`src/rtl/fsqrt_iter.sv`:
```
// FloPoCo-format square root: restoring recurrence producing one root bit per clock, then round-to-nearest.
// Latency WF+4 cycles for normal operands and 1 cycle for specials. One operation at a time; the result is held until out_ready.
module fsqrt_iter #(
    parameter int WE = 6,
    parameter int WF = 6,
    localparam int W = WE + WF + 3
) (
    input  logic         clk,
    input  logic         rst,
    input  logic         in_valid,
    output logic         in_ready,
    input  logic [W-1:0] x,
    output logic         out_valid,
    input  logic         out_ready,
    output logic [W-1:0] r,
    output logic         flag_invalid,
    output logic         flag_inexact,
    output logic         busy
);
    localparam int QW = WF + 2;
    localparam int MW = WF + 4;
    localparam int RW = 2 * WF + 4;
    localparam int CW = $clog2(WF + 2);
    localparam logic [CW-1:0] CNT_LAST = CW'(WF + 1);
    localparam logic [WE:0]   BIAS     = {2'b00, {(WE-1){1'b1}}};

    typedef enum logic [1:0] {IDLE, CALC, RND, DONE} state_t;

    state_t        r_state;
    state_t        w_next;
    logic [CW-1:0] r_cnt;
    logic [RW-1:0] r_rad;
    logic [MW-1:0] r_rem;
    logic [QW-1:0] r_q;
    logic [WE-1:0] r_exp;

    logic [1:0]    w_exn;
    logic          w_sgn;
    logic [WE-1:0] w_exp;
    logic [WF-1:0] w_frac;
    logic          w_special;
    logic [WE:0]   w_esum;
    logic [RW-1:0] w_rad;
    logic [W-1:0]  w_spec_r;
    logic          w_spec_inv;
    logic [MW-1:0] w_rem_sh;
    logic [MW-1:0] w_sub;
    logic [MW-1:0] w_diff;
    logic          w_ge;
    logic [WF:0]   w_rfrac;
    logic [WE-1:0] w_rexp;

    assign w_exn     = x[W-1:W-2];
    assign w_sgn     = x[W-3];
    assign w_exp     = x[WF+WE-1:WF];
    assign w_frac    = x[WF-1:0];
    assign w_special = (w_exn != 2'b01) || w_sgn;

    // (e + B) / 2 is the biased result exponent; its LSB says whether e - B is odd.
    assign w_esum = {1'b0, w_exp} + BIAS;
    assign w_rad  = w_esum[0] ? {1'b1, w_frac, {(WF+3){1'b0}}}
                              : {2'b01, w_frac, {(WF+2){1'b0}}};

    always_comb begin
        w_spec_r   = '0;
        w_spec_inv = 1'b0;
        if (w_exn == 2'b00) begin
            w_spec_r[W-3] = w_sgn;
        end else if (w_exn == 2'b10 && !w_sgn) begin
            w_spec_r[W-1:W-2] = 2'b10;
        end else begin
            w_spec_r[W-1:W-2] = 2'b11;
            w_spec_inv        = 1'b1;
        end
    end

    // The two dropped remainder bits are zero whenever a shift is still pending.
    assign w_rem_sh = {r_rem[MW-3:0], r_rad[RW-1:RW-2]};
    assign w_sub    = {r_q, 2'b01};
    assign w_ge     = (w_rem_sh >= w_sub);
    assign w_diff   = w_rem_sh - w_sub;

    assign w_rfrac = {1'b0, r_q[WF:1]} + {{WF{1'b0}}, r_q[0]};
    assign w_rexp  = r_exp + {{(WE-1){1'b0}}, w_rfrac[WF]};

    always_ff @(posedge clk) begin
        if (rst) r_state <= IDLE;
        else     r_state <= w_next;
    end

    always_comb begin
        w_next = r_state;
        case (r_state)
            IDLE: if (in_valid) w_next = w_special ? DONE : CALC;
            CALC: if (r_cnt == CNT_LAST) w_next = RND;
            RND:  w_next = DONE;
            DONE: if (out_ready) w_next = IDLE;
            default: w_next = IDLE;
        endcase
    end

    always_ff @(posedge clk) begin
        if (rst) begin
            r            <= '0;
            flag_invalid <= 1'b0;
            flag_inexact <= 1'b0;
            r_cnt        <= '0;
            r_rad        <= '0;
            r_rem        <= '0;
            r_q          <= '0;
            r_exp        <= '0;
        end else begin
            case (r_state)
                IDLE: if (in_valid) begin
                    if (w_special) begin
                        r            <= w_spec_r;
                        flag_invalid <= w_spec_inv;
                        flag_inexact <= 1'b0;
                    end else begin
                        r_rad <= w_rad;
                        r_rem <= '0;
                        r_q   <= '0;
                        r_cnt <= '0;
                        r_exp <= w_esum[WE:1];
                    end
                end
                CALC: begin
                    r_rad <= {r_rad[RW-3:0], 2'b00};
                    r_rem <= w_ge ? w_diff : w_rem_sh;
                    r_q   <= {r_q[QW-2:0], w_ge};
                    r_cnt <= r_cnt + CW'(1);
                end
                RND: begin
                    r            <= {2'b01, 1'b0, w_rexp, w_rfrac[WF-1:0]};
                    flag_invalid <= 1'b0;
                    flag_inexact <= r_q[0] || (r_rem != '0);
                end
                default: ;
            endcase
        end
    end

    assign in_ready  = (r_state == IDLE);
    assign out_valid = (r_state == DONE);
    assign busy      = (r_state != IDLE);
endmodule

```
`config.mk`:
```
export PLATFORM = ihp-sg13g2
export DESIGN_NAME = fsqrt_iter
export DESIGN_NICKNAME = d
export VERILOG_FILES = /design/src/rtl/fsqrt_iter.sv
export SDC_FILE = /design/constraint.sdc
export NUM_CORES = 1
export LEC_CHECK = 0
export BUFFER_PORTS_ARGS = -buffer_cell sg13g2_buf_2
export CAP_MARGIN = 20
export CORE_MARGIN = 24
export CORE_UTILIZATION = 53
export CTS_CLUSTER_SIZE = 6
export DETAILED_ROUTE_END_ITERATION = 6
export PLACE_DENSITY = 0.77
export SLEW_MARGIN = 0
export SYNTH_ARGS = -nofsm -noshare
export SYNTH_HDL_FRONTEND = slang
export SYNTH_SLANG_ARGS = --single-unit
```
`constraint.sdc`:
```
create_clock -name clk -period 1.3 [get_ports clk]
set_input_delay 0.13 -clock clk [delete_from_list [all_inputs] [get_ports clk]]
set_output_delay 0.13 -clock clk [all_outputs]
set_load 0.1 [all_outputs]
```
Word level (Yosys, flattened, before mapping)
Cells that the tools add are included.

word-level totals
  logic and storage cells = 74
  output and inout port bits = 20
  input bits = 19
  register bits after elaboration = 62

operators by class
  bitwise logic cells = 1
  reductions and logical operators = 14
  $add $sub $neg = 5
  multiplexer cells = 33
  eq/ne operators = 11
  magnitude comparators = 1

operators by type and width
  cell                                                                     number
  16-bit 2-to-1 mux                                                        3
  16-bit case mux with 2 select lines                                      1
  10-bit 2-to-1 mux                                                        3
  15-bit 2-to-1 mux                                                        2
  15-bit case mux with 2 select lines                                      1
  10-bit case mux with 2 select lines                                      1
  8-bit 2-to-1 mux                                                         2
  8-bit case mux with 2 select lines                                       1
  3-bit AND reduction                                                      4
  10-bit >= comparator                                                     1
  2-bit 2-to-1 mux                                                         5
  10-bit nonzero test                                                      1
  10-bit subtractor                                                        1
  1-bit 2-to-1 mux                                                         8
  2-bit case mux with 4 select lines                                       1
  6-bit by 1-bit adder with 7-bit output                                   1
  6-bit by 5-bit adder with 7-bit output, second input constant            1
  6-bit by 1-bit adder with 6-bit output                                   1
  2-bit equality test, second input constant                               3
  3-bit 2-to-1 mux                                                         2
  2-bit by 1-bit inequality test with 1-bit output, second input constant  3
  2-bit inequality test, second input constant                             3
  3-bit case mux with 2 select lines                                       1
  2-bit nonzero test                                                       3
  9 further kinds                                                          12

Depth between registers and ports, before layout
Gate-level depths: netlist of run 1.

  depth in word-level cells = 7
  gate-level depth with buffers = 10
  mapped depth without buffers = 7

Worst setup path before layout of run 1
Ideal clock, no wire load.

  kind = register to register
  start point = reg r_state[1]
  end point = reg r_state[0]
  library setup time = 154 ps
  arrival = 1684 ps
  stages on the path, launching flop included = 6
  path slack = -538 ps
  buffers on the path = 1
  clock period less this slack = 1838 ps
  cell sequence = dfrbpq_1 > inv_1 > buf_1 > nand2_1 > inv_1 > a221oi_1

on the way
  cells in the longest elaborated chain, start to end = 3
  elaborated cells between the ends (all ways) = 9

RTL lines
  what                             line  source
  start: declaration               29    state_t r_state;
  start signal: assignment         88    else r_state <= w_next;
  2-bit logical NOT (*)            --
  net in_ready                     11    output logic in_ready,
  2-bit inequality test (no line)  --
  3-bit AND reduction (no line)    --

The timed path passes the listed nets; every way through them passes the cells marked *.
A chain may end at the register's enable or synchronous reset.

Final worst setup path of run 1
  start point = reg r_q[3]
  end point = reg r_rem[6]

on the way
  cells in the longest elaborated chain, start to end = 3
  elaborated cells between the ends (all ways) = 4

RTL lines
  what                                                              line    source
  start: declaration                                                34      logic [QW-1:0] r_q;
  start signal: assignment                                          130     r_q <= {r_q[QW-2:0], w_ge};
  10-bit subtractor / 10-bit >= comparator (equally long branches)  81, 80
  10-bit 2-to-1 mux (*)                                             129     r_rem <= w_ge ? w_diff : w_rem_sh;
  10-bit case mux with 2 select lines (*)                           113     case (r_state)
  end signal: assignment                                            129
  end: declaration                                                  33      logic [MW-1:0] r_rem;

Every way passes the cells marked *; elsewhere a longest branch is shown, timed or not.

==> results of run 1 <==
layout make-up:
type	count	area [um^2]
inverters	14	79.8
tie cells	54	392
flip-flops and latches	54	2650
repair buffers	105	856
clock inverters	2	10.9
fillers	540	3240
multi-input cells	290	2870
clock buffers	9	131
layer usage:
| layer | track usage, % | vias up | wire (um) | share of wire (%) |
|---|---|---|---|---|
| Metal5 | 0 | - | 0 | 0 |
| Metal2 | 16.5 | 1352 | 5860 | 53 |
| Metal1 | - | 1600 | - | - |
| Metal3 | 10.1 | 60 | 4820 | 43 |
| Metal4 | 0 | 0 | 406 | 3.7 |
registers in the layout (all words and copies together), names as in the netlist:
register,flops
flag_inexact,1
flag_invalid,1
r,15
r_cnt,3
r_exp,6
r_q,8
r_rad,8
r_rem,10
r_state,2
Yosys cell counts, types with 12 or more instances:
cell type	instances	area share [%]
a21oi_1	27	4.2
a22oi_1	19	3.6
buf_1	17	2.1
dfrbpq_1	54	46
inv_1	14	1.3
nand2_1	40	5.0
nand2b_1	16	2.5
nand3_1	13	2.0
nor2_1	47	5.9
nor2b_1	12	1.9
nor3_1	17	2.7
o21ai_1	27	4.2
xnor2_1	14	3.5
worst max-delay path by stage:
stage / from / cells past startpoint / slack [ps] / endpoint
6_report: r_q[3] / 8 / -10 / r_rem[6]
5_1_grt: r_q[2] / 8 / -70 / r[11]
4_1_cts: r_q[3] / 8 / 10 / r_rem[6]
3_5_place_dp: r_q[2] / 7 / -50 / r[11]
3_3_place_gp: r_q[2] / 7 / 20 / r[11]
2_1_floorplan: r_q[3] / 10 / -50 / r_rem[6]
tightest hold or removal path, delay by kind of cell:
family          cells  cell delay (ps)
simple gates        1               40
buf+inv             1               70
compound gates      1               60
through the flow:
stage | setup WS, ps | total power (W) | area, um^2
floorplan | -51.1 | 0.00360 | 6180
global placement | 22.8 | 0.00387 | 6710
detailed placement | -54.0 | 0.00390 | 6710
CTS | 13.3 | 0.00454 | 6870
global route | -71.2 | 0.00483 | 6990
finish | -10.5 | 0.00460 | 6990
what timing repair did:
item,in CTS,in global routing
setup buffers,1,12
setup endpoints to repair,8,14
pin swaps,2,7
hold endpoints to repair,0,0
gates resized for setup,6,10
power groups by stage:
stage	Sequential [W]	Combinational, W	Clock, W
2_1_floorplan	0.00263	0.000976	0
3_3_place_gp	0.00258	0.00130	0
3_5_place_dp	0.00258	0.00132	0
4_1_cts	0.00255	0.00135	0.000646
5_1_grt	0.00256	0.00155	0.000711
6_report	0.00255	0.00142	0.000625
logic make-up after synthesis:
logic type / after synthesis / synth area share, %
flip-flops: 54 / 45.8
XOR/XNOR: 21 / 5.27
AND/OR/NAND/NOR: 172 / 25.5
multiplexers: 7 / 2.20
buffers and inverters: 37 / 4.99
other: 1 / 0.126
AO/OA/AOI/OAI: 90 / 16.1
==> results.tsv, run 1 <==
metric	value	unit
status	complete, but fails checks	
violations	negative setup slack	
die_area	23200	um^2
leakage	228	nW
path_buf_inv	1	
hold_class	in -> reg	
yosysSeqAreaShare	45.8	%
intPower	0.00334	W
rsz0062_at_grt	yes	
path_max_fanout	6	
cts_hold_buffers	0	
cts_buffers	9	
report.final.setup_viol	1	
hold_depth	3	
tritoncts	built	
cts_max_path_buffers	2	
final_cell_mix	59 x buf_1, 54 x tiehi, 49 x dfrbpq_1, 46 x nor2_1, 44 x buf_2	
initial_utilization	56.5	%
num_vias	3012	
drv_fanout	0	
antenna_cells	0	
placed_cells	504	
grt_max_degree	9	
path_class	reg -> reg	
whs_endpoint	r_exp[5]	
ys_types	32	
io_pins	39	
ir_worst_vdd	8.33	mV
h-tree-depth	3	
cts_sinks	54	
syn_area	5780	um^2
via_per_inst	5.70	
clk_latency	250	ps
first_pass_iters	4	
fin_crit	1310	ps
crit_path_end_kind	flip-flop	
max_slew_margin	88.6	%
grt_antenna_before_repair	0	
setup_slack	-10.5	ps
gp_congestion	0.507	
crit_chain	nor2b_2 > a221oi_1 > a221oi_1 > buf_2 > xnor2_1 > nor3_1 > mux2_1 > nand2b_1	
yosys_register_bits	54	
drt-total-wl	11.1	mm
drv_slew	0	
finalClockSkew	7.96	ps
p_seq_share	55.5	%
critPathLaunchType	flip-flop	
synthCells	382	
drtAntennaViolNets	0	
die_y	152	um
wl_per_cell	21.0	um
post-route-period-util	101	%
utilization	68.3	%
finalHoldWorstSlack	88.1	ps
reg2reg_setup_slack	-10	ps
hpwlAfterDp	8.52	mm
yosys_warnings	1	
min-delay-start	x[11]	
place.port_buffers	38	
synth.avg_cell_area	15.1	um^2
drt_iter0_drc	196	
tns	-10.5	ps
nNetsFinal	547	
tap_cells	0	
grt_pass1_wl	17.7	mm
clock.fmax	763	MHz
r2r_cells	8	
track_usage	6.46	%
grt_pass1_vias	3019	
cp_slowest_cell	dfrbpq_2	
p_sw_share	27.3	%
slowest_delay	210	ps
maxCapViolCount	0	
worstPathRequired	1430	ps
coreArea	10200	um^2
tightest_slew	286	ps
overflow	0	
r2r_end	r_rem[6]	
die_w	152	um
cts-root-buf	buf_4	
drc	0	
final_common_cell	buf_1	
arrival	1440	ps
rows	26	
p_switching	0.00126	W
r2r_start	r_q[3]	
crit_family	simple AND/OR/NAND/NOR gates	
timing_hold_violations_final	0	
power_density	657	nW/um^2
ys.flop_type	dfrbpq_1	
area_delta_synth_final	21.0	%
clkPwrFrac	13.6	%
cts.clk_slew.worst_paths	50	ps
p_comb_share	30.9	%
drive_above_1_share	13.6	%
critPathMostFrequentCell	a221oi_1	
stdcell_count	528	
No activity file was read; power rests on OpenSTA's default activity.
==> run 2: changes to the inputs <==
--- a/config.mk
+++ b/config.mk
@@ -6,8 +6,8 @@
 export NUM_CORES = 1
 export LEC_CHECK = 0
 export BUFFER_PORTS_ARGS = -buffer_cell sg13g2_buf_2
-export CAP_MARGIN = 20
-export CORE_MARGIN = 24
+export CAP_MARGIN = 30
+export CORE_MARGIN = 30
 export CORE_UTILIZATION = 53
 export CTS_CLUSTER_SIZE = 6
 export DETAILED_ROUTE_END_ITERATION = 6
==> results.tsv, run 2 (synthesis results as in run 1) <==
metric	value	unit	change
drc	0		unchanged
area_delta_synth_final	20.4	%	was 21.0%
drive_above_1_share	14.2	%	was 13.6%
initial_utilization	54.4	%	was 56.5%
top_register	r		unchanged
grt_max_degree	9		unchanged
final_cell_mix	54 x tiehi, 50 x buf_1, 49 x dfrbpq_1, 46 x nor2_1, 46 x buf_2		was 59 x buf_1, 54 x tiehi, 49 x dfrbpq_1, 46 x nor2_1, 44 x buf_2
grt_antenna_before_repair	0		unchanged
path_max_fanout	4		was 6
report.final.setup_viol	0		was 1
antenna_cells	0		unchanged
die_area	27000	um^2	was 23200 um^2
tns	0	ps	was -10.5 ps
critPathLaunchType	flip-flop		unchanged
drt_iter0_drc	156		was 196
num_vias	3000		was 3012
final_common_cell	tiehi		was buf_1
p_total	0.00465	W	was 0.00460 W
largest_reg_flops	15		unchanged
gp_congestion	0.506		was 0.507
clk_latency	240	ps	was 250 ps
wl_per_cell	21.7	um	was 21.0 um
cts_max_path_buffers	2		unchanged
largest_registers	r: 15 flops, r_rem: 10 flops		unchanged
crit_chain	nor2_2 > a21oi_2 > a221oi_1 > a221oi_1 > or4_1 > buf_2 > mux2_1 > nand2b_1		was nor2b_2 > a221oi_1 > a221oi_1 > buf_2 > xnor2_1 > nor3_1 > mux2_1 > nand2b_1
crit_path_end_kind	flip-flop		unchanged
grt_pass1_vias	3023		was 3019
cts_sinks	54		unchanged
status	complete, no violations		was complete, but fails checks
ir_worst_vdd	5.02	mV	was 8.33 mV
io_pins	39		unchanged
drv_fanout	0		unchanged
path_buf_inv	1		unchanged
critPathMostFrequentCell	a221oi_1		unchanged
hpwlAfterDp	8.96	mm	was 8.52 mm
post-route-period-util	98.1	%	was 101%
path_class	reg -> reg		unchanged
timing_hold_violations_final	0		unchanged
maxCapViolCount	0		unchanged
arrival	1400	ps	was 1440 ps
nNetsFinal	540		was 547
leakage	256	nW	was 228 nW
slowest_delay	210	ps	about the same
cp_slowest_cell	dfrbpq_1		was dfrbpq_2
drv_slew	0		unchanged
coreArea	10600	um^2	was 10200 um^2
max_slew_margin	85.9	%	was 88.6%
h-tree-depth	3		unchanged
n_fill_cell	571		was 540
placed_cells	501		was 504
cts.clk_slew.worst_paths	50	ps	about the same
rsz0062_at_grt	yes		unchanged
finalClockSkew	9.43	ps	was 7.96 ps
track_usage	5.69	%	was 6.46%
tap_cells	0		unchanged
drt-total-wl	11.3	mm	was 11.1 mm
drtAntennaViolNets	0		unchanged
clock.fmax	784	MHz	was 763 MHz
cts-root-buf	buf_4		unchanged
stdcell_count	521		was 528
overflow	0		unchanged
die_y	164	um	was 152 um
power_density	667	nW/um^2	was 657 nW/um^2
place.port_buffers	38		unchanged
worstPathRequired	1420	ps	was 1430 ps
cts_hold_buffers	0		unchanged
die_w	164	um	was 152 um
tightest_slew	354	ps	was 286 ps
fin_crit	1280	ps	was 1310 ps
cts_buffers	9		unchanged
tritoncts	built		unchanged
fin_area	6960	um^2	was 6990 um^2
crit_family	simple AND/OR/NAND/NOR gates		unchanged
first_pass_iters	4		unchanged
via_per_inst	5.76		was 5.70
rows	27		was 26
hold_class	in -> reg		unchanged
utilization	65.5	%	was 68.3%
dpl_cell_area	6700	um^2	was 6710 um^2
grt_pass1_wl	18.1	mm	was 17.7 mm
run 2: worst register-to-register path: cells and delay by family (launching register included):
family | cells | stage delay [ps]
compound gates | 3 | 320
flops | 1 | 210
simple gates | 3 | 390
mux | 1 | 120
buf+inv | 1 | 110
run 2: metrics by stage:
step | hold slack, ps | setup slack [ps]
after floorplan | 244 | -51.1
final | 98.3 | 24.2
after global placement | 276 | 16.8
after detailed placement | 277 | -16.9
after global routing | 88.0 | -57.3
after CTS | 92.4 | -9.61
run 2: layout make-up:
class / count / area, um^2 / area share (%)
timing repair buffer: 98 / 827 / 11.9
clock buffer: 9 / 131 / 1.88
clock inverter: 2 / 10.9 / 0.156
inverter: 14 / 79.8 / 1.15
sequential: 54 / 2650 / 38.1
tie: 54 / 392 / 5.63
multi-input combinational: 290 / 2870 / 41.2
run 2: per-layer routing:
metal | share of wire, % | global-route usage (%) | routed length (um) | up-vias
Metal5 | 0.19 | 0 | 21 | -
Metal3 | 42 | 8.77 | 4740 | 103
Metal2 | 53 | 14.6 | 6000 | 1303
Metal1 | - | - | - | 1592
Metal4 | 4.9 | 0 | 549 | 2
run 2: worst paths after layout:
path,start,end,slack [ps],depth (start not counted)
worst min-delay path,in_valid,r_state[0],100,3
worst max register to register,r_rad[15],r_rem[6],20,8
worst max-delay path,r_rad[15],r_rem[6],20,8
worst min register to register,r_rem[9],r_rem[9],290,2
run 2: where the power goes:
group / internal (W) / switching (W)
Clock: 0.000260 / 0.000357
Sequential: 0.00246 / 0.0000938
Combinational: 0.000663 / 0.000812
run 2: repair_timing:
action / CTS / global route
setup endpoints to repair: 3 / 16
setup buffers: 1 / 8
pin swaps: 0 / 3
endpoints found under the hold margin: 0 / 0
gates resized for setup: 0 / 15
==> run 3: changes to the inputs <==
==> constraint.sdc (replaced) <==
create_clock -name clk -period 1.1 [get_ports clk]
set_input_delay 0.11 -clock clk [delete_from_list [all_inputs] [get_ports clk]]
set_output_delay 0.11 -clock clk [all_outputs]
set_load 0.1 [all_outputs]
==> results.tsv, run 3 (synthesis results as in run 1) <==
metric	value	unit	change
status	complete, but fails checks		was complete, no violations
violations	negative setup slack		
coreArea	10600	um^2	unchanged
drc	0		unchanged
clock.fmax	784	MHz	about the same
first_pass_iters	4		unchanged
report.final.setup_viol	16		was 0
timing_hold_violations_final	0		unchanged
drv_fanout	0		unchanged
drv_slew	0		unchanged
cts_buffers	9		unchanged
tns	-2190	ps	was 0 ps
drtAntennaViolNets	0		unchanged
ir_worst_vdd	14.6	mV	was 5.02 mV
tap_cells	0		unchanged
finalHoldWorstSlack	79.6	ps	was 98.3 ps
grt_pass1_wl	18.8	mm	was 18.1 mm
place.port_buffers	38		unchanged
arrival	1400	ps	about the same
maxCapViolCount	0		unchanged
initial_utilization	54.4	%	unchanged
drt_iter0_drc	124		was 156
cp_slowest_cell	dfrbpq_2		was dfrbpq_1
crit_chain	nor2b_2 > nor3_1 > a221oi_1 > a221oi_1 > or4_1 > buf_4 > mux2_1 > nand2b_1		was nor2_2 > a21oi_2 > a221oi_1 > a221oi_1 > or4_1 > buf_2 > mux2_1 > nand2b_1
worstPathRequired	1220	ps	was 1420 ps
critPathLaunchType	flip-flop		unchanged
fin_crit	1280	ps	about the same
leakage	238	nW	was 256 nW
grt_pass1_vias	3152		was 3023
cts_max_path_buffers	2		unchanged
die_area	27000	um^2	unchanged
cts_sinks	54		unchanged
grt_antenna_before_repair	0		unchanged
antenna_cells	0		unchanged
top_register	r		unchanged
wl_per_cell	20.9	um	was 21.7 um
power_density	764	nW/um^2	was 667 nW/um^2
via_per_inst	5.63		was 5.76
final_cell_mix	74 x buf_1, 54 x tiehi, 51 x buf_2, 49 x dfrbpq_1, 42 x nor2_1		was 54 x tiehi, 50 x buf_1, 49 x dfrbpq_1, 46 x nor2_1, 46 x buf_2
largest_reg_flops	15		unchanged
final_common_cell	buf_1		was tiehi
slowest_delay	200	ps	was 210 ps
io_pins	39		unchanged
reg2reg_setup_slack	-180	ps	was 20 ps
hold_class	in -> reg		unchanged
drive_above_1_share	16.8	%	was 14.2%
drt-total-wl	11.7	mm	was 11.3 mm
track_usage	6.00	%	was 5.69%
grt_max_degree	9		unchanged
cts-root-buf	buf_4		unchanged
gp_congestion	0.512		was 0.506
nNetsFinal	577		was 540
tightest_slew	227	ps	was 354 ps
post-route-period-util	116	%	was 98.1%
finalClockSkew	8.09	ps	was 9.43 ps
rsz0062_at_grt	yes		unchanged
setup_slack	-175	ps	was 24.2 ps
die_y	164	um	unchanged
critPathMostFrequentCell	a221oi_1		unchanged
utilization	69.2	%	was 65.5%
max_slew_margin	90.9	%	was 85.9%
tritoncts	built		unchanged
h-tree-depth	3		unchanged
rows	27		unchanged
path_max_fanout	8		was 4
hpwlAfterDp	9.20	mm	was 8.96 mm
largest_registers	r: 15 flops, r_rem: 10 flops		unchanged
n_fill_cell	549		was 571
overflow	0		unchanged
cts_hold_buffers	0		unchanged
cts.clk_slew.worst_paths	50	ps	about the same
clk_latency	240	ps	about the same
num_vias	3144		was 3000
crit_path_end_kind	flip-flop		unchanged
area_delta_synth_final	27.2	%	was 20.4%
die_w	164	um	unchanged
path_class	reg -> reg		unchanged
run 3: through the flow:
| step | area [um^2] | instances | worst slack (ps) | power, W |
|---|---|---|---|---|
| finish | 7350 | 558 | -175 | 0.00562 |
| global route | 7350 | 558 | -273 | 0.00591 |
| CTS | 7300 | 559 | -180 | 0.00558 |
| detailed placement | 7040 | 537 | -197 | 0.00478 |
| global placement | 7040 | 537 | -140 | 0.00472 |
| floorplan | 6210 | 435 | -249 | 0.00427 |
run 3: path summary, 6_finish.rpt:
check,startpoint,cells after the start,endpoint
worst max register to register,r_q[3],8,r_rem[2]
worst min-delay path,x[11],3,r_exp[5]
worst min register to register,r[10],2,r[10]
worst max-delay path,r_q[3],8,r_rem[2]
run 3: cell type report:
cell class | instances | area (um^2) | share of cell area (%)
multi-input combinational | 290 | 2890 | 39.3
sequential | 54 | 2650 | 36.1
timing repair buffer | 135 | 1190 | 16.2
tie | 54 | 392 | 5.33
clock buffer | 9 | 131 | 1.78
inverter | 14 | 87.1 | 1.18
clock inverter | 2 | 10.9 | 0.148
run 3: timing repair:
item / 4_1_cts / 5_1_grt
resized for setup: 10 / 17
setup buffers: 12 / 5
cloned: 0 / 0
setup endpoints to repair: 18 / 34
pin swaps: 9 / 11
run 3: power by group:
group          total, W  internal (W)  switching (W)
combinational   0.00188      0.000865        0.00102
sequential      0.00301       0.00291      0.0000988
clock          0.000730      0.000308       0.000422
run 3: critical path: cells and delay by family (launching register included):
kind	cells	cell delay, ps
AND/OR/NAND/NOR	4	430
AO/OA/AOI/OAI	2	270
flip-flops	1	200
multiplexers	1	140
buffers and inverters	1	110
run 3: metal layers:
layer | part of all wire [%] | wire length [um] | GRT usage [%]
Metal4 | 4.3 | 503 | 0.0506
Metal2 | 53 | 6210 | 15.6
Metal3 | 42 | 4930 | 9.10
Metal5 | 0.15 | 18 | 0
